File: src/rtl/seq_match_pkg.sv
// -----------------------------------------------------------------------------
// seq_match_pkg
// Shared types and helpers for the seq_match_sched block:
//   - state_e      : scheduler FSM state encoding (2 bits)
//   - DEF_PAT_LEN  : default pattern length
//   - DEF_PATTERN  : default pattern, right-aligned (MSB of the used slice is
//                    the first bit received)
//   - rr_pick      : cyclic first-set search used by the round-robin arbiter
// -----------------------------------------------------------------------------
package seq_match_pkg;

  typedef enum logic [1:0] {
    ST_IDLE  = 2'd0,
    ST_LOAD  = 2'd1,
    ST_SHIFT = 2'd2,
    ST_DONE  = 2'd3
  } state_e;

  localparam int         DEF_PAT_LEN = 4;
  localparam logic [7:0] DEF_PATTERN = 8'b0000_1001;

  // Returns the first index at or after ptr (wrapping at n) whose req bit is
  // set. Supports up to 8 requesters; the caller gates the result with |req.
  function automatic logic [2:0] rr_pick(input logic [7:0]  req,
                                         input logic [2:0]  ptr,
                                         input int unsigned n);
    logic [2:0] sel;
    logic [2:0] idx;
    logic       found;
    sel   = ptr;
    found = 1'b0;
    for (int unsigned i = 0; i < 8; i++) begin
      idx = 3'(({29'd0, ptr} + i) % n);
      if (!found && (i < n) && req[idx]) begin
        sel   = idx;
        found = 1'b1;
      end
    end
    return sel;
  endfunction

endpackage

File: src/rtl/seq_match_sched_if.sv
// -----------------------------------------------------------------------------
// seq_match_sched_if
// Requester-side bus of the shared pattern matcher.
//   req        : per-requester request level
//   req_data   : requester i word at [i*DATA_W +: DATA_W]
//   grant      : one-hot grant pulse
//   busy       : job in progress (grant cycle through done cycle)
//   done       : result-valid pulse
//   done_id    : requester index of the finished job
//   match_cnt  : pattern occurrences in the finished job
// Modports: master = requesters, slave = scheduler.
// -----------------------------------------------------------------------------
interface seq_match_sched_if #(
  parameter int N_REQ  = 4,
  parameter int DATA_W = 16,
  parameter int CNT_W  = $clog2(DATA_W + 1)
);
  localparam int ID_W = $clog2(N_REQ);

  logic [N_REQ-1:0]        req;
  logic [N_REQ*DATA_W-1:0] req_data;
  logic [N_REQ-1:0]        grant;
  logic                    busy;
  logic                    done;
  logic [ID_W-1:0]         done_id;
  logic [CNT_W-1:0]        match_cnt;

  modport master (
    output req, req_data,
    input  grant, busy, done, done_id, match_cnt
  );

  modport slave (
    input  req, req_data,
    output grant, busy, done, done_id, match_cnt
  );
endinterface

File: src/rtl/seq_window_match.sv
// -----------------------------------------------------------------------------
// seq_window_match
// Serial PAT_LEN-bit window matcher. Bits arrive one per shift_en cycle; match
// pulses in the same cycle as the bit that completes the pattern.
// Ports:
//   clk, reset : clock, asynchronous active-low reset
//   clr        : clears window history and fill counter
//   shift_en   : bit_in is valid this cycle
//   bit_in     : next serial bit
//   match      : combinational match pulse for the current bit
// Build option SEQ_MATCH_OVERLAP_EN: when defined, the window and fill are kept
// after a match so trailing bits may start the next occurrence; otherwise the
// window restarts after every match.
// -----------------------------------------------------------------------------
module seq_window_match #(
  parameter int                 PAT_LEN = 4,
  parameter logic [PAT_LEN-1:0] PATTERN = 4'b1001
) (
  input  logic clk,
  input  logic reset,
  input  logic clr,
  input  logic shift_en,
  input  logic bit_in,
  output logic match
);
  localparam int FILL_W = $clog2(PAT_LEN + 1);
  // Only the newest PAT_LEN-1 bits need storing; the oldest window bit is
  // always shifted out before the next compare.
  localparam int HIST_W = (PAT_LEN > 1) ? PAT_LEN - 1 : 1;

  logic [HIST_W-1:0]  r_hist;
  logic [HIST_W-1:0]  w_hist_nxt;
  logic [PAT_LEN-1:0] w_window_nxt;
  logic [FILL_W-1:0]  r_fill;
  logic [FILL_W-1:0]  w_fill_inc;

  generate
    if (PAT_LEN > 1) begin : g_multi
      assign w_window_nxt = {r_hist, bit_in};
      assign w_hist_nxt   = w_window_nxt[HIST_W-1:0];
    end else begin : g_single
      assign w_window_nxt = bit_in;
      assign w_hist_nxt   = 1'b0;
    end
  endgenerate

  // Fill saturates at PAT_LEN; it guards against matching a partly filled window.
  assign w_fill_inc = (r_fill == FILL_W'(PAT_LEN)) ? r_fill : r_fill + FILL_W'(1);
  assign match      = shift_en && (w_fill_inc == FILL_W'(PAT_LEN)) &&
                      (w_window_nxt == PATTERN);

  // Window history and fill counter update.
  always_ff @(posedge clk or negedge reset) begin
    if (!reset) begin
      r_hist <= '0;
      r_fill <= '0;
    end else if (clr) begin
      r_hist <= '0;
      r_fill <= '0;
    end else if (shift_en) begin
`ifdef SEQ_MATCH_OVERLAP_EN
      r_hist <= w_hist_nxt;
      r_fill <= w_fill_inc;
`else
      if (match) begin
        r_hist <= '0;
        r_fill <= '0;
      end else begin
        r_hist <= w_hist_nxt;
        r_fill <= w_fill_inc;
      end
`endif
    end else begin
      r_hist <= r_hist;
      r_fill <= r_fill;
    end
  end

endmodule

File: src/rtl/seq_match_sched.sv
// -----------------------------------------------------------------------------
// seq_match_sched
// Shares one serial pattern matcher among N_REQ requesters. A round-robin
// arbiter grants one requester, latches its word, shifts it MSB-first through
// seq_window_match and reports the occurrence count tagged with the id.
// Timing: grant at cycle T, LOAD at T+1, DATA_W SHIFT cycles, done at T+DATA_W+2.
// Ports:
//   clk   : clock, rising edge
//   reset : asynchronous active-low reset
//   bus   : seq_match_sched_if.slave (req, req_data, grant, busy, done,
//           done_id, match_cnt)
// Build option SEQ_MATCH_OVERLAP_EN selects overlapping detection inside
// seq_window_match; ports and latency are identical in both builds.
// -----------------------------------------------------------------------------
module seq_match_sched
  import seq_match_pkg::*;
#(
  parameter int                 N_REQ   = 4,
  parameter int                 DATA_W  = 16,
  parameter int                 PAT_LEN = DEF_PAT_LEN,
  parameter logic [PAT_LEN-1:0] PATTERN = DEF_PATTERN[PAT_LEN-1:0],
  parameter int                 CNT_W   = $clog2(DATA_W + 1)
) (
  input  logic             clk,
  input  logic             reset,
  seq_match_sched_if.slave bus
);
  localparam int ID_W  = $clog2(N_REQ);
  localparam int BIT_W = $clog2(DATA_W + 1);

  state_e            r_state;
  state_e            w_state_nxt;
  logic              w_req_any;
  logic              w_last_bit;
  logic              w_match;
  logic [ID_W-1:0]   w_sel;
  logic [ID_W-1:0]   w_ptr_nxt;
  logic [ID_W-1:0]   r_ptr;
  logic [ID_W-1:0]   r_id;
  logic [ID_W-1:0]   r_done_id;
  logic [N_REQ-1:0]  w_grant;
  logic              w_busy;
  logic [DATA_W-1:0] r_shreg;
  logic [BIT_W-1:0]  r_bit_idx;
  logic [CNT_W-1:0]  r_cnt;
  logic [CNT_W-1:0]  w_cnt_nxt;
  logic [CNT_W-1:0]  r_match_cnt;
  logic              r_done;

  assign w_req_any  = |bus.req;
  assign w_sel      = ID_W'(rr_pick(8'(bus.req), 3'(r_ptr), N_REQ));
  assign w_ptr_nxt  = (w_sel == ID_W'(N_REQ - 1)) ? '0 : w_sel + ID_W'(1);
  assign w_last_bit = (r_bit_idx == BIT_W'(DATA_W - 1));
  // Count saturates at all-ones.
  assign w_cnt_nxt  = (w_match && (r_cnt != {CNT_W{1'b1}})) ? r_cnt + CNT_W'(1) : r_cnt;

  seq_window_match #(
    .PAT_LEN (PAT_LEN),
    .PATTERN (PATTERN)
  ) u_win (
    .clk      (clk),
    .reset    (reset),
    .clr      (r_state == ST_LOAD),
    .shift_en (r_state == ST_SHIFT),
    .bit_in   (r_shreg[DATA_W-1]),
    .match    (w_match)
  );

  // FSM state register.
  always_ff @(posedge clk or negedge reset) begin
    if (!reset) begin
      r_state <= ST_IDLE;
    end else begin
      r_state <= w_state_nxt;
    end
  end

  // FSM next-state logic.
  always_comb begin
    w_state_nxt = r_state;
    case (r_state)
      ST_IDLE:  w_state_nxt = w_req_any ? ST_LOAD : ST_IDLE;
      ST_LOAD:  w_state_nxt = ST_SHIFT;
      ST_SHIFT: w_state_nxt = w_last_bit ? ST_DONE : ST_SHIFT;
      ST_DONE:  w_state_nxt = ST_IDLE;
      default:  w_state_nxt = ST_IDLE;
    endcase
  end

  // FSM outputs: grant is decided in the same IDLE cycle the request is seen.
  always_comb begin
    w_grant = '0;
    w_busy  = 1'b0;
    case (r_state)
      ST_IDLE: begin
        if (w_req_any) begin
          w_grant = {{(N_REQ-1){1'b0}}, 1'b1} << w_sel;
          w_busy  = 1'b1;
        end else begin
          w_grant = '0;
          w_busy  = 1'b0;
        end
      end
      ST_LOAD, ST_SHIFT, ST_DONE: w_busy = 1'b1;
      default: w_busy = 1'b0;
    endcase
  end

  // Datapath: arbiter pointer, job word/id, bit index, count and result.
  always_ff @(posedge clk or negedge reset) begin
    if (!reset) begin
      r_ptr       <= '0;
      r_id        <= '0;
      r_shreg     <= '0;
      r_bit_idx   <= '0;
      r_cnt       <= '0;
      r_match_cnt <= '0;
      r_done_id   <= '0;
      r_done      <= 1'b0;
    end else begin
      r_done <= (w_state_nxt == ST_DONE);
      case (r_state)
        ST_IDLE: begin
          if (w_req_any) begin
            r_shreg <= bus.req_data[DATA_W*int'(w_sel) +: DATA_W];
            r_id    <= w_sel;
            r_ptr   <= w_ptr_nxt;
          end
        end
        ST_LOAD: begin
          r_cnt     <= '0;
          r_bit_idx <= '0;
        end
        ST_SHIFT: begin
          r_shreg   <= r_shreg << 1;
          r_cnt     <= w_cnt_nxt;
          r_bit_idx <= r_bit_idx + BIT_W'(1);
          // Result registers hold until the next job completes.
          if (w_last_bit) begin
            r_match_cnt <= w_cnt_nxt;
            r_done_id   <= r_id;
          end
        end
        default: begin
          r_cnt <= r_cnt;
        end
      endcase
    end
  end

  assign bus.grant     = w_grant;
  assign bus.busy      = w_busy;
  assign bus.done      = r_done;
  assign bus.done_id   = r_done_id;
  assign bus.match_cnt = r_match_cnt;

endmodule

File: src/flat_wrapper.sv
// flat-port wrapper written by rule: the top's interface ports become plain ports
module seq_match_sched_flat import seq_match_pkg::*;
#(
  parameter int                 N_REQ   = 4,
  parameter int                 DATA_W  = 16,
  parameter int                 PAT_LEN = DEF_PAT_LEN,
  parameter logic [PAT_LEN-1:0] PATTERN = DEF_PATTERN[PAT_LEN-1:0],
  parameter int                 CNT_W   = $clog2(DATA_W + 1)
)
  (clk, reset, bus_req, bus_req_data, bus_grant, bus_busy, bus_done, bus_done_id, bus_match_cnt);
  seq_match_sched_if #(.N_REQ(N_REQ), .DATA_W(DATA_W), .CNT_W(CNT_W)) bus_i ();
  input  logic clk;
  input  logic reset;
  input wire logic [$bits(bus_i.req)-1:0] bus_req;
  input wire logic [$bits(bus_i.req_data)-1:0] bus_req_data;
  output wire logic [$bits(bus_i.grant)-1:0] bus_grant;
  output wire logic [$bits(bus_i.busy)-1:0] bus_busy;
  output wire logic [$bits(bus_i.done)-1:0] bus_done;
  output wire logic [$bits(bus_i.done_id)-1:0] bus_done_id;
  output wire logic [$bits(bus_i.match_cnt)-1:0] bus_match_cnt;
  assign bus_i.req = bus_req;
  assign bus_i.req_data = bus_req_data;
  assign bus_grant = bus_i.grant;
  assign bus_busy = bus_i.busy;
  assign bus_done = bus_i.done;
  assign bus_done_id = bus_i.done_id;
  assign bus_match_cnt = bus_i.match_cnt;
  seq_match_sched #(.N_REQ(N_REQ), .DATA_W(DATA_W), .PAT_LEN(PAT_LEN), .PATTERN(PATTERN), .CNT_W(CNT_W)) u_core (.clk(clk), .reset(reset), .bus(bus_i));
endmodule
File: config.mk
export PLATFORM = ihp-sg13g2
export DESIGN_NAME = seq_match_sched_flat
export DESIGN_NICKNAME = d
export VERILOG_FILES = /design/src/rtl/seq_match_pkg.sv /design/src/rtl/seq_match_sched_if.sv /design/src/rtl/seq_window_match.sv /design/src/rtl/seq_match_sched.sv /design/src/flat_wrapper.sv
export SDC_FILE = /design/constraint.sdc
export NUM_CORES = 1
export LEC_CHECK = 0
export BUFFER_PORTS_ARGS = -buffer_cell sg13g2_buf_1
export CORE_MARGIN = 18
export CORE_UTILIZATION = 40
export DETAILED_ROUTE_END_ITERATION = 7
export PLACE_DENSITY = 0.76
export SLEW_MARGIN = 20
export SYNTH_ARGS = -nofsm -noshare
export SYNTH_HDL_FRONTEND = slang
export SYNTH_SLANG_ARGS = --single-unit
File: constraint.sdc
create_clock -name clk -period 1.3 [get_ports clk]
set_input_delay 0.065 -clock clk [delete_from_list [all_inputs] [get_ports clk]]
set_output_delay 0.065 -clock clk [all_outputs]
set_load 0.01 [all_outputs]
After elaboration in Yosys (flattened, before gate mapping). Cells that the tools add are included.

Add/sub/neg operators: 7. Magnitude comparators: 4. Equal/unequal tests: 11. Shift operators: 2. Multiplexer cells: 34. Reductions and logical operators: 17.

Operators by type and width (count): $shiftx A64 B7 Y16 (1); $pmux W16 S2 (1); $mux W3 (7); $pmux W5 S2 (2); $lt A2 B4 Y1 const B (4); $mux W16 (1); $add A5 B1 Y5 const B (2); $mux W1 (10); $bmux W1 S2 (4); $eq A2 B2 Y1 const B (4); $mux W2 (4); $mux W4 (2); $pmux W2 S4 (1); $eq A3 B3 Y1 const B (2); $logic_and A1 B1 Y1 (6); $reduce_and A2 Y1 (3); $eq A5 B4 Y1 const B (1); $mux W5 (1); $ne A5 B5 Y1 const B (1); $add A2 B1 Y2 const B (2); $add A2 B2 Y2 const B (2); $eq A4 B4 Y1 const B (1); $reduce_bool A2 Y1 (2); $reduce_or A4 Y1 (1); 8 further kinds (10).

Bits in registers: 46. Bits of input ports: 70. Output and inout port bits: 13.

Logic depth before layout (Yosys ltp). Gate-level depths: netlist of the first run.

Depth after elaboration: 15. Depth in mapped cells: 8.

Hierarchy. Synthesis of the first run repeated with hierarchy kept, for this count alone.

Cell total of the unflattened synthesis: 360. Area total of the unflattened synthesis: 5373.5 um2.

Modules (own cells, without submodules): seq_match_sched (times used 1, cells each 322, area an instance 4774.8 um2, sequential area each 1959.6 um2); seq_window_match (times used 1, cells each 38, area an instance 598.8 um2, sequential area each 293.9 um2).

Worst setup path before layout of the first run. OpenSTA, ideal clock, no wires.

Kind: register to register. From: register u_core.r_state[1]. To: register u_core.r_match_cnt[3] (netlist: u_core.bus.match_cnt[3]). Library setup time: 0.122 ns. Arrival time: 1.131 ns. Setup slack: 0.047 ns. Stages on the path, launching flop included: 8. Cells stage by stage: dfrbpq_1 nor2b_2 buf_8 nand4_1 or2_1 nor2_1 mux2_1 mux2_1.

Longest elaborated chain between the ends: 5. Elaborated cells between the ends (all ways): 6. Classes of those cells: eq/ne (1); mux (1); reduce/logical (4).

RTL lines: start: declaration (line seq_match_sched.sv:31) `state_e r_state;`; start signal: assignment (line seq_match_sched.sv:74) `r_state <= w_state_nxt;`; $eq A2 B2 Y1 (*) (line seq_match_sched.sv:64, seq_match_sched.sv:122); $logic_and A1 B1 Y1 (2 in series) (line seq_window_match.sv:49) `assign match = shift_en && (w_fill_inc == FILL_W'(PAT_LEN)) &&`; $logic_and A1 B1 Y1 (line seq_match_sched.sv:55) `assign w_cnt_nxt = (w_match && (r_cnt != {CNT_W{1'b1}})) ? r_cnt + CNT_W'(1) : r_cnt;`; $mux W5 (line seq_match_sched.sv:55); end signal: assignment (line seq_match_sched.sv:140) `r_match_cnt <= w_cnt_nxt;`; end: declaration (line seq_match_sched.sv:47) `logic [CNT_W-1:0] r_match_cnt;`.

Every way passes the cells marked *; elsewhere a longest branch is shown, timed or not. A chain may end at the register's enable or synchronous reset.

Worst setup path in the final report of the first run.
From: register u_core.r_ptr[1]. To: register u_core.r_shreg[7].

Longest elaborated chain between the ends: 15. Elaborated cells between the ends (all ways): 26. Classes of those cells: add/sub (3); shift (1); mux (16); reduce/logical (6).

RTL lines: start: declaration (line seq_match_sched.sv:38) `logic [ID_W-1:0] r_ptr;`; start signal: assignment (line seq_match_sched.sv:127) `r_ptr <= w_ptr_nxt;`; branches (longest 11 deep; another with $add A2 B1 Y2); $mux W2 (*) (line seq_match_pkg.sv:34) `if (!found && (i < n) && req[idx]) begin`; $shiftx A64 B7 Y16 (*) (line seq_match_sched.sv:125) `r_shreg <= bus.req_data[DATA_W*int'(w_sel) +: DATA_W];`; $mux W16 (*) (line seq_match_sched.sv:124) `if (w_req_any) begin`; $pmux W16 S2 (*) (line seq_match_sched.sv:122) `case (r_state)`; end signal: assignment (line seq_match_sched.sv:125); end signal: assignment (line seq_match_sched.sv:135) `r_shreg <= r_shreg << 1;`; end: declaration (line seq_match_sched.sv:43) `logic [DATA_W-1:0] r_shreg;`.

Every way passes the cells marked *. The select of a mux whose other input is x is not followed.

==> results.txt, run 1 <==
----------------------------------------------------
[GRT]
  Most crowded layer after global routing ... Metal2
  Maximum number of pins on one net before global-route repair ... 9
  All-layer global routing usage ... 7.12%
  Metal4 track demand over resource in global routing ... 0.445%
  Vias in the first global route ... 2,865
  GRT Residual Overflow ... 0
  Global routing usage on Metal3 ... between 10% and 20%
  Global-route wire length before repair ... ~18 mm
  Initial antenna violation count ... 0
  Global-route track usage on Metal2 ... 17.5%

[Layout]
  Area of the multi-input gates ... 0.00254 mm²
  FF/Latch Area ... 0.00226 mm²
  NumNets Final ... approximately 520
  Summed area of non-filler cells in the final layout ... 0.00626 mm²
  Most used cells in the layout excluding fill and tap cells ... buf_1, dfrbpq_1, o21ai_1
  Area growth from synthesis to layout ... 24.6%
  Most frequent standard cell in the layout excluding fill and tap cells ... buf_1
  ANT cells ... 0
  # fillers ... around 720
  Fraction of layout instances using a drive strength above 1 ... 9.47%

[Timing]
  Final cycle utilization of the critical path ... 98.5%
  RSZ-0062 raised after global routing ... yes
  Number of max-fanout violations in the final report ... 0
  Setup WS post-layout ... 0.0191 ns
  Maximum clock frequency ... between 0.7 and 0.8 GHz
  Tightest Pin Transition ... 0.287 ns
  Final number of hold-violating endpoints ... 0
  Min Clock Period, post-route ... ~1.3 ns
  Final slew viol count ... 0
  Finish-stage setup viols ... 0
  Max_slew headroom ... 88.5%
  Skew final ... about 0.0057 ns

[Clock tree]
  CTS tree ... done
  Clock-pin transition on the worst setup and hold timing paths ... 0.05 ns
  Number of hold buffers added after CTS ... 0
  CTS Root Cell ... buf_4
  Num Clock Sinks ... 46
  CTS buffer count ... 9
  Maximum buffer depth of the clock tree ... 2
  H-tree level count ... 3
  Clock latency reported for the late side of the worst-skew pair ... 0.23 ns

[Drt]
  Iteration-0 DRC Markers ... 268
  WL final ... 11.7 mm
  Count of TritonRoute iterations in the first routing pass ... 4
  Drc violations ... 0
  Via count normalized by instance count ... 6.43
  Routed wire length on Metal3 ... 5.26 mm
  Detailed-route wire length per cell ... 25.8 µm
  Total length of routed Metal4 wires ... around 600 µm
  Via total after detailed routing ... 2,917
  Remaining antenna violation count ... 0
  Sum of routed wire segments on Metal2 ... 5.85 mm

[Worst setup path]
  Critical Path Slowest Stage Cell ... dfrbpq_2
  Element type at the critical path end ... register
  Largest fanout on the critical path ... 7
  Startpoint-to-endpoint class of the critical path ... reg -> reg
  Element type at the critical path start ... register
  Required @ worst endpoint ... 1.41 ns
  Slowest Stage Delay on Critical Path ... roughly 0.24 ns
  Cell-by-cell trace of the critical path ... nand2_2 > a21oi_1 > nand3_1 > buf_4 > buf_8 > buf_1 > mux2_1 > a221oi_1 > o21ai_1
  Crit path arrival time ... 1.39 ns

[Yosys]
  Synth Area per Inst ... 16.0 µm²
  Synth Net Count ... approximately 380
  Yosys Warn Count ... 1
  Total of flip-flops plus latches after synthesis ... 46
  Cell area after technology mapping ... ~0.005 mm²
  Gate count of the mapped netlist ... 314
  Share of synthesized area occupied by flip-flops and latches ... 44.9%
  Number of library cell types mapped by synthesis ... 29

[Die]
  Starting utilization of the core area ... between 40% and 50%
  Core box area ... 0.0122 mm²
  DIE AREA ... 0.0219 mm²
  Die width ... 148 µm
  Die outline height ... roughly 150 µm
  Std-Cell Rows ... 29
  I/O pin total ... 83
  Number of well taps ... 0

[Placed design]
  IO buf count ... 82
  Cell area after placement ... just under 0.006 mm²
  DP HPWL ... approximately 9 mm
  Global placement routability congestion ... 0.617
  Post-Place Worst Slack ... -0.0199 ns

[Flow run]
  Max cap viols ... 0

[Status]
  Outcome ... completed

[Power and ir drop]
  Largest voltage drop on the vdd net ... 11.9 mV
  Leakage power of the design ... 400 nW
  PwrDens ... about 900 mW/mm²

[Hold path]
  Class of the most critical hold timing path ... in -> reg

----------------------------------------------------
==> state kept, by name (all words and copies together), names as in the netlist, 2 cells and up <==
register and flops:
u_core.r_bit_idx 5, u_core.r_ptr 2, u_core.bus.done_id 2, u_core.u_win.r_hist 3, u_core.r_id 2, u_core.r_cnt 5, u_core.bus.match_cnt 5, u_core.u_win.r_fill 3
u_core.r_shreg 16, u_core.r_state 2
==> cell usage after synthesis, drive strengths merged <==
master / number / area share [%]
mux4: 1 / 0.76
or2: 4 / 0.72
nand2: 23 / 3.3
and4: 1 / 0.29
a22oi: 19 / 4.1
nor2b: 8 / 1.5
o21ai: 34 / 6.1
buf: 22 / 3.8
and3: 1 / 0.25
nand3b: 2 / 0.51
inv: 15 / 1.6
nand3: 12 / 2.2
a221oi: 26 / 7.5
or3: 1 / 0.25
nand4: 3 / 0.65
a21oi: 24 / 4.3
and2: 12 / 2.2
dfrbpq: 46 / 45
mux2: 21 / 7.6
nor2: 15 / 2.2
nor3: 9 / 1.8
xnor2: 1 / 0.29
a21o: 7 / 1.8
nand2b: 5 / 0.90
xor2: 2 / 0.58
==> layer usage <==
metal,vias up,part of all wire [%]
Metal2,1340,50
Metal4,0,5.1
Metal5,-,0
Metal1,1478,-
Metal3,99,45
==> through the flow <==
step                 TNS (ns)  total power (W)  hold WS (ns)  instances  utilization [%]
floorplan                   0          0.00417         0.162        314                -
global placement            0          0.00473         0.273        423             47.9
detailed placement    -0.0199          0.00482         0.278        423             47.9
CTS                 -0.000496          0.00542        0.0466        437             49.3
global route           -0.847          0.00600        0.0446        454             51.3
finish                      0          0.00565        0.0594        454             51.3
==> cell type report <==
type	count	share of cell area [%]
multi-input cells	231	40.6
flip-flops and latches	46	36.1
repair buffers	151	19.8
clock buffers	9	2.09
inverters	15	1.30
clock inverters	2	0.174
==> cell families (layout without fill, tap and decap cells) <==
group / count (synthesis) / in the layout / share of synthesized area (%)
and+or+nand+nor: 96 / 96 / 16.7
buffers and inverters: 37 / 177 / 5.38
xor gates and xnor gates: 3 / 3 / 0.867
muxes: 22 / 22 / 8.34
AOI/OAI and AO/OA: 110 / 110 / 23.9
DFF: 46 / 46 / 44.9
==> report_power, final <==
group	switching, W	total (W)	internal, W
sequential	0.000232	0.00278	0.00255
clock	0.000307	0.000567	0.000259
combinational	0.00122	0.00230	0.00108
==> what timing repair did <==
action,in CTS,in global routing
resized for setup,3,18
setup buffers,3,18
hold endpoints to repair,0,0
pin swaps,1,17
setup endpoints to repair,5,20
==> critical path: cells and delay by family (launching register included) <==
kind                   cells  cell delay (ns)
AOI/OAI and AO/OA          3             0.35
buffers and inverters      3             0.26
DFF                        1             0.24
and+or+nand+nor            2             0.19
muxes                      1             0.13
==> path summary, 6_finish.rpt <==
| check | depth (start not counted) | to | from | slack, ns |
|---|---|---|---|---|
| setup / recovery | 9 | u_core.r_shreg[7] | u_core.r_ptr[1] | 0.02 |
| hold / removal | 3 | u_core.r_shreg[9] | bus_req_data[9] | 0.06 |
| setup reg to reg | 9 | u_core.r_shreg[7] | u_core.r_ptr[1] | 0.02 |
| hold reg to reg | 2 | u_core.r_id[0] | u_core.r_id[0] | 0.29 |
| max in group asynchronous | 2 | u_core.r_shreg[3] | reset | 0.82 |
| min in group asynchronous | 2 | u_core.r_bit_idx[3] | reset | 0.26 |
Note: power is estimated with default switching activity, not from simulation.
==> run 2: changes to the inputs <==
--- a/config.mk
+++ b/config.mk
@@ -9,8 +9,9 @@
 export CORE_MARGIN = 18
 export CORE_UTILIZATION = 40
 export DETAILED_ROUTE_END_ITERATION = 7
-export PLACE_DENSITY = 0.76
+export PLACE_DENSITY = 0.75
 export SLEW_MARGIN = 20
 export SYNTH_ARGS = -nofsm -noshare
 export SYNTH_HDL_FRONTEND = slang
+export SYNTH_HIERARCHICAL = 1
 export SYNTH_SLANG_ARGS = --single-unit
==> run 2 against run 1 <==
Worst setup slack improved by 0.023 ns; total power decreased by 3.5%; global-route usage is 0.20 points lower; largest power group unchanged; largest cell class unchanged; sequential cell count unchanged; die area increased by 5.3%; clock skew shrank 0.0029 ns; design area is 4.3% higher.
==> results.txt, run 2 <==
----------------------------------------------------
[Drt]
  Remaining antenna violation count ... 0 (unchanged)
  WL final ... 12.0 mm (+2.0%)
  Via total after detailed routing ... 3,172 (+8.7%)
  Count of TritonRoute iterations in the first routing pass ... 4 (unchanged)
  Routed wire length on Metal3 ... 5.41 mm (+2.8%)
  Via count normalized by instance count ... 6.37 (-0.87%)
  Total length of routed Metal4 wires ... 571 µm (-5.3%)
  Iteration-0 DRC Markers ... 227 (-15%)
  Detailed-route wire length per cell ... 24.0 µm (-7.0%)
  Drc violations ... 0 (unchanged)
  Sum of routed wire segments on Metal2 ... 5.97 mm (+2.1%)

[Yosys]
  Most numerous cell types in the synthesized netlist ... o21ai_1, dfrbpq_1, nand3_1
  Share of synthesized area occupied by flip-flops and latches ... 41.9% (-2.9 points)
  Gate count of the mapped netlist ... 360 (+15%)
  Most area-hungry cell type in the Yosys netlist ... dfrbpq_1
  Flip-flop cell with the highest count after synthesis ... dfrbpq_1
  Share of the synthesized area in the top cell type ... 41.9% (-2.9 points)
  Synth Net Count ... 430 (+12%)
  Total of flip-flops plus latches after synthesis ... 46 (unchanged)
  Library cell with the highest instance count after synthesis ... o21ai_1
  Number of library cell types mapped by synthesis ... 32 (+10%)
  Top post-synthesis cells by area ... dfrbpq_1, o21ai_1, nand3_1
  Cell area after technology mapping ... 0.00537 mm² (+7.0%)
  Yosys Warn Count ... 5 (+4)
  Synth Area per Inst ... 14.9 µm² (-6.7%)

[Layout]
  FF/Latch Area ... 0.00226 mm² (+0.16%)
  Max reg flops ... 16 (unchanged)
  Most used cells in the layout excluding fill and tap cells ... buf_1, o21ai_1, dfrbpq_1
  Most frequent standard cell in the layout excluding fill and tap cells ... buf_1
  Final std cells w/o fill ... 498 (+9.7%)
  NumNets Final ... 568 (+8.4%)
  Fraction of layout instances using a drive strength above 1 ... 9.84% (+0.37 points)
  Reg with most FFs ... u_core/r_shreg
  Area growth from synthesis to layout ... 21.5%
  # fillers ... 785 (+8.4%)
  ANT cells ... 0 (unchanged)
  Summed area of non-filler cells in the final layout ... 0.00653 mm² (+4.3%)
  Area of the multi-input gates ... 0.00274 mm² (+8.1%)

[Worst setup path]
  Critical Path Slowest Stage Cell ... dfrbpq_1
  Largest fanout on the critical path ... 4 (-3)
  Slowest Stage Delay on Critical Path ... 0.25 ns (about the same)
  Required @ worst endpoint ... 1.41 ns (about the same)
  Crit path arrival time ... 1.37 ns (-0.02 ns)
  Element type at the critical path start ... register
  Element type at the critical path end ... register
  Cell-by-cell trace of the critical path ... inv_8 > nand2_2 > inv_4 > and4_1 > nand4_1 > buf_1 > nor3_2 > a21oi_2 > mux2_1
  Startpoint-to-endpoint class of the critical path ... reg -> reg

[Timing]
  Max_slew headroom ... 91.7% (+3.1 points)
  Setup WS post-layout ... 0.0417 ns (+0.0226 ns)
  Finish-stage setup viols ... 0 (unchanged)
  Skew final ... 0.00287 ns (-0.00286 ns)
  Tightest Pin Transition ... 0.209 ns (-0.0787 ns)
  Final cycle utilization of the critical path ... 96.8% (-1.7 points)
  Number of max-fanout violations in the final report ... 0 (unchanged)
  Final number of hold-violating endpoints ... 0 (unchanged)
  Min Clock Period, post-route ... 1.26 ns (-0.0226 ns)
  Setup total negative slack ... 0 ns (unchanged)
  Final slew viol count ... 0 (unchanged)
  Final worst hold slack ... 0.115 ns (+0.0559 ns)
  RSZ-0062 raised after global routing ... yes
  Maximum clock frequency ... 0.795 GHz (+1.8%)

[Placed design]
  IO buf count ... 82 (unchanged)
  Cells after DPL ... 474 (+12%)
  Global placement routability congestion ... 0.577 (-6.6%)
  Post-Place Worst Slack ... -0.00507 ns (+0.0148 ns)
  DP HPWL ... 9.71 mm (+7.5%)
  Cell area after placement ... 0.00622 mm² (+6.4%)

[GRT]
  Global-route wire length before repair ... 19.0 mm (+6.0%)
  Maximum number of pins on one net before global-route repair ... 9 (unchanged)
  Initial antenna violation count ... 0 (unchanged)
  All-layer global routing usage ... 6.92% (-0.20 points)
  Vias in the first global route ... 3,185 (+11%)
  GRT Residual Overflow ... 0 (unchanged)

[Die]
  Die outline height ... 152 µm (+2.6%)
  Starting utilization of the core area ... 41.1% (about the same)
  DIE AREA ... 0.0231 mm² (+5.3%)
  Number of well taps ... 0 (unchanged)
  Core box area ... 0.0131 mm² (+7.0%)
  I/O pin total ... 83 (unchanged)
  Die width ... 152 µm (+2.6%)
  Std-Cell Rows ... 30 (+3.4%)

[Power and ir drop]
  Largest voltage drop on the vdd net ... 12.5 mV (+4.9%)
  Leakage power of the design ... 437 nW (+9.1%)
  PwrDens ... 835 mW/mm² (-7.5%)

[Clock tree]
  CTS buffer count ... 9 (unchanged)
  CTS tree ... done
  Maximum buffer depth of the clock tree ... 2 (unchanged)
  CTS Root Cell ... buf_4
  Clock latency reported for the late side of the worst-skew pair ... 0.23 ns (about the same)
  Number of hold buffers added after CTS ... 0 (unchanged)
  Clock-pin transition on the worst setup and hold timing paths ... 0.04 ns (about the same)
  Num Clock Sinks ... 46 (unchanged)
  H-tree level count ... 3 (unchanged)

[Flow run]
  Max cap viols ... 0 (unchanged)

[Hold path]
  Class of the most critical hold timing path ... in -> reg

[Status]
  Outcome ... completed

----------------------------------------------------
[run 2: cell count changes after synthesis, moves of 10 or more]
cell	change
a21o_1	+10
nand3b_1	+14
o21ai_1	+17
nand3_1	+28
mux2_1	-17
a221oi_1	-10
[run 2: cells by family after synthesis]
group / share of synthesized area [%]
flops: 41.9
xor+xnor: 1.35
compound gates: 23.7
mux: 2.06
buf+inv: 7.73
simple gates: 23.3
[run 2: critical path, delay by kind of cell, from the launching register on]
family | cells | cell delay (ns)
compound gates | 1 | 0.06
simple gates | 4 | 0.52
flops | 1 | 0.25
buf+inv | 3 | 0.20
mux | 1 | 0.12
[run 2: power by group]
group          internal [W]  switching, W  total (W)
Combinational      0.000932       0.00118    0.00211
Sequential          0.00257      0.000224    0.00279
Clock              0.000259      0.000293   0.000552
[run 2: what timing repair did]
item | CTS | global route
endpoints found under the setup margin | 6 | 27
setup buffers | 1 | 13
gates resized for setup | 3 | 17
pin swaps | 1 | 10
[run 2: routing by layer]
layer	share of wire [%]	vias up	global-route usage [%]
Metal5	0	-	0
Metal3	45	120	11.0
Metal1	-	1626	-
Metal2	50	1426	17.3
Metal4	4.8	0	0.118
[run 2: per-stage QoR]
step,util [%],power [W]
floorplan,-,0.00431
global placement,47.6,0.00471
detailed placement,47.6,0.00480
CTS,48.8,0.00536
global route,50.0,0.00581
finish,50.0,0.00545
[run 2: worst paths after layout]
path	start	end	slack (ns)	depth (start not counted)
setup / recovery	u_core/r_state[0]	u_core/bus.match_cnt[3]	0.04	9
hold / removal	bus_req_data[38]	u_core/r_shreg[6]	0.12	4
setup reg to reg	u_core/r_state[0]	u_core/bus.match_cnt[3]	0.04	9
hold reg to reg	u_core/r_id[1]	u_core/r_id[1]	0.29	2
max in group asynchronous	reset	u_core/bus.match_cnt[0]	0.76	3
min in group asynchronous	reset	u_core/r_state[1]	0.17	1
[run 2: area by class of cell]
class	instances	area share [%]
clock buffer	9	2.00
sequential	46	34.6
multi-input combinational	264	42.0
clock inverter	2	0.167
inverter	18	1.78
timing repair buffer	159	19.4
==> run 3: changes to the inputs <==
--- a/config.mk
+++ b/config.mk
@@ -9,7 +9,7 @@
 export CORE_MARGIN = 18
 export CORE_UTILIZATION = 40
 export DETAILED_ROUTE_END_ITERATION = 7
-export PLACE_DENSITY = 0.75
+export PLACE_DENSITY_LB_ADDON = 0.25
 export SLEW_MARGIN = 20
 export SYNTH_ARGS = -nofsm -noshare
 export SYNTH_HDL_FRONTEND = slang
==> run 3 against run 2 <==
Routed wire length decreased by 2.3%; worst hold slack gained 0.0029 ns; sequential cell count did not move; sequential share of layout area is 0.057 points higher; count of clock-buffer cells in the layout did not move; core utilization hardly changed; first-iteration DRC count fell by 37%; design area barely moved; critical endpoint is now u_core/r_shreg[14]; largest cell class unchanged; highest routed layer unchanged.
==> results.txt, run 3 (same netlist as run 2, synthesis figures left out) <==
----------------------------------------------------
[Drt]
  Remaining antenna violation count ... 0 (unchanged)
  Total length of routed Metal4 wires ... 363 µm (-36%)
  Via count normalized by instance count ... 6.17 (-3.2%)
  Detailed-route wire length per cell ... 23.9 µm (-0.45%)
  Iteration-0 DRC Markers ... 142 (-37%)
  Via total after detailed routing ... 3,016 (-4.9%)
  Count of TritonRoute iterations in the first routing pass ... 4 (unchanged)
  Sum of routed wire segments on Metal2 ... 5.95 mm (-0.35%)
  Drc violations ... 0 (unchanged)
  Routed wire length on Metal3 ... 5.37 mm (-0.72%)
  WL final ... 11.7 mm (-2.3%)

[GRT]
  Maximum number of pins on one net before global-route repair ... 9 (unchanged)
  Initial antenna violation count ... 0 (unchanged)
  All-layer global routing usage ... 6.78% (-0.14 points)
  Global-route wire length before repair ... 18.3 mm (-3.5%)
  Vias in the first global route ... 3,056 (-4.1%)
  GRT Residual Overflow ... 0 (unchanged)

[Layout]
  Area growth from synthesis to layout ... 21.4% (about the same)
  ANT cells ... 0 (unchanged)
  Max reg flops ... 16 (unchanged)
  Summed area of non-filler cells in the final layout ... 0.00652 mm² (about the same)
  Most frequent standard cell in the layout excluding fill and tap cells ... buf_1
  Most used cells in the layout excluding fill and tap cells ... buf_1, o21ai_1, dfrbpq_1
  Reg with most FFs ... u_core/r_shreg
  Fraction of layout instances using a drive strength above 1 ... 9.00% (-0.84 points)
  Final std cells w/o fill ... 489 (-1.8%)
  Final design utilization ... 49.9% (about the same)
  # fillers ... 782 (-0.38%)
  NumNets Final ... 559 (-1.6%)

[Clock tree]
  Num Clock Sinks ... 46 (unchanged)
  CTS tree ... done
  Clock latency reported for the late side of the worst-skew pair ... 0.23 ns (about the same)
  H-tree level count ... 3 (unchanged)
  Clock-pin transition on the worst setup and hold timing paths ... 0.05 ns (about the same)
  CTS buffer count ... 9 (unchanged)
  CTS Root Cell ... buf_4
  Maximum buffer depth of the clock tree ... 2 (unchanged)
  Number of hold buffers added after CTS ... 0 (unchanged)

[Worst setup path]
  Required @ worst endpoint ... 1.41 ns (about the same)
  Element type at the critical path start ... register
  Cell-by-cell trace of the critical path ... or3_1 > and4_2 > buf_1 > o21ai_1 > a221oi_1 > nand3b_1
  Reg2reg setup slack ... 0.08 ns (+0.04 ns)
  Startpoint of the worst-slack reg-to-reg timing path ... u_core/r_ptr[1]
  Crit path arrival time ... 1.33 ns (-0.04 ns)
  Origin of the worst setup path ... u_core/r_ptr[1]
  Startpoint-to-endpoint class of the critical path ... reg -> reg
  Critical Path Slowest Stage Cell ... and4_2
  Slowest Stage Delay on Critical Path ... 0.24 ns (about the same)
  Element type at the critical path end ... register
  Largest fanout on the critical path ... 6 (+2)

[Placed design]
  Cells after DPL ... 471 (-0.63%)
  Global placement routability congestion ... 0.568 (-1.6%)
  IO buf count ... 82 (unchanged)
  DP HPWL ... 9.51 mm (-2.1%)
  Cell area after placement ... 0.00630 mm² (+1.3%)

[Die]
  Die width ... 152 µm (unchanged)
  Die outline height ... 152 µm (unchanged)
  Std-Cell Rows ... 30 (unchanged)
  Starting utilization of the core area ... 41.1% (unchanged)
  Core box area ... 0.0131 mm² (unchanged)
  Number of well taps ... 0 (unchanged)
  I/O pin total ... 83 (unchanged)
  DIE AREA ... 0.0231 mm² (unchanged)

[Hold path]
  Worst Min Path Start ... bus_req_data[40]
  Class of the most critical hold timing path ... in -> reg

[Power and ir drop]
  PwrDens ... 840 mW/mm² (+0.60%)
  Leakage power of the design ... 439 nW (+0.44%)
  Largest voltage drop on the vdd net ... 13.7 mV (+9.8%)

[Timing]
  Tightest Pin Transition ... 0.226 ns (+0.0174 ns)
  Setup total negative slack ... 0 ns (unchanged)
  Maximum clock frequency ... 0.820 GHz (+3.2%)
  Number of max-fanout violations in the final report ... 0 (unchanged)
  Skew final ... 0.00577 ns (+0.00289 ns)
  Finish-stage setup viols ... 0 (unchanged)
  Final slew viol count ... 0 (unchanged)
  Max_slew headroom ... 91.0% (-0.69 points)
  Final number of hold-violating endpoints ... 0 (unchanged)
  Final cycle utilization of the critical path ... 93.8% (-3.0 points)
  Min Clock Period, post-route ... 1.22 ns (-0.0385 ns)

[Flow run]
  Max cap viols ... 0 (unchanged)

[Status]
  Outcome ... completed

----------------------------------------------------
## run 3: final cells by class
class | count | area [µm²] | area share, %
Inverter | 18 | 116 | 1.78
Clock buffer | 9 | 131 | 2.00
Multi-Input combinational cell | 264 | 2720 | 41.7
Clock inverter | 2 | 10.9 | 0.167
Timing Repair Buffer | 150 | 1280 | 19.6
Sequential cell | 46 | 2260 | 34.7
## run 3: worst max-delay path, delay by kind of cell, from the launching register on
kind                   cells  cell delay, ns
DFF                        1            0.23
AOI/OAI and AO/OA          2            0.25
buffers and inverters      1            0.14
and+or+nand+nor            3            0.47
## run 3: repair_timing
action,CTS,global route
resized for setup,1,11
setup endpoints to repair,4,23
endpoints found under the hold margin,0,0
pin swaps,1,8
setup buffers,1,6
gates cloned,0,0
## run 3: worst paths after layout
kind                                           end  cells past startpoint
max                             u_core/r_shreg[14]                      6
min reg2reg                         u_core/r_id[1]                      2
min in group asynchronous   u_core/u_win/r_fill[1]                      1
max in group asynchronous  u_core/bus.match_cnt[4]                      3
min                              u_core/r_shreg[8]                      4
max reg2reg                     u_core/r_shreg[14]                      6
## run 3: stage by stage
stage / total power (W) / hold slack [ns] / worst slack (ns)
final: 0.00548 / 0.118 / 0.0801
after global routing: 0.00583 / 0.108 / -0.0333
after CTS: 0.00545 / 0.101 / 0.0403
after detailed placement: 0.00489 / 0.279 / 0.0172
after global placement: 0.00483 / 0.279 / 0.0791
after floorplan: 0.00431 / 0.162 / -0.0506
## run 3: where the power goes
part | internal (W) | switching (W)
Sequential | 0.00257 | 0.000237
Clock | 0.000259 | 0.000296
Combinational | 0.000973 | 0.00114
Total | 0.00380 | 0.00168
## run 3: per-layer routing
layer	global-route usage, %	vias up	part of all wire (%)
Metal5	0	-	0
Metal3	10.8	74	46
Metal1	-	1608	-
Metal2	17.1	1334	51
Metal4	0	0	3.1
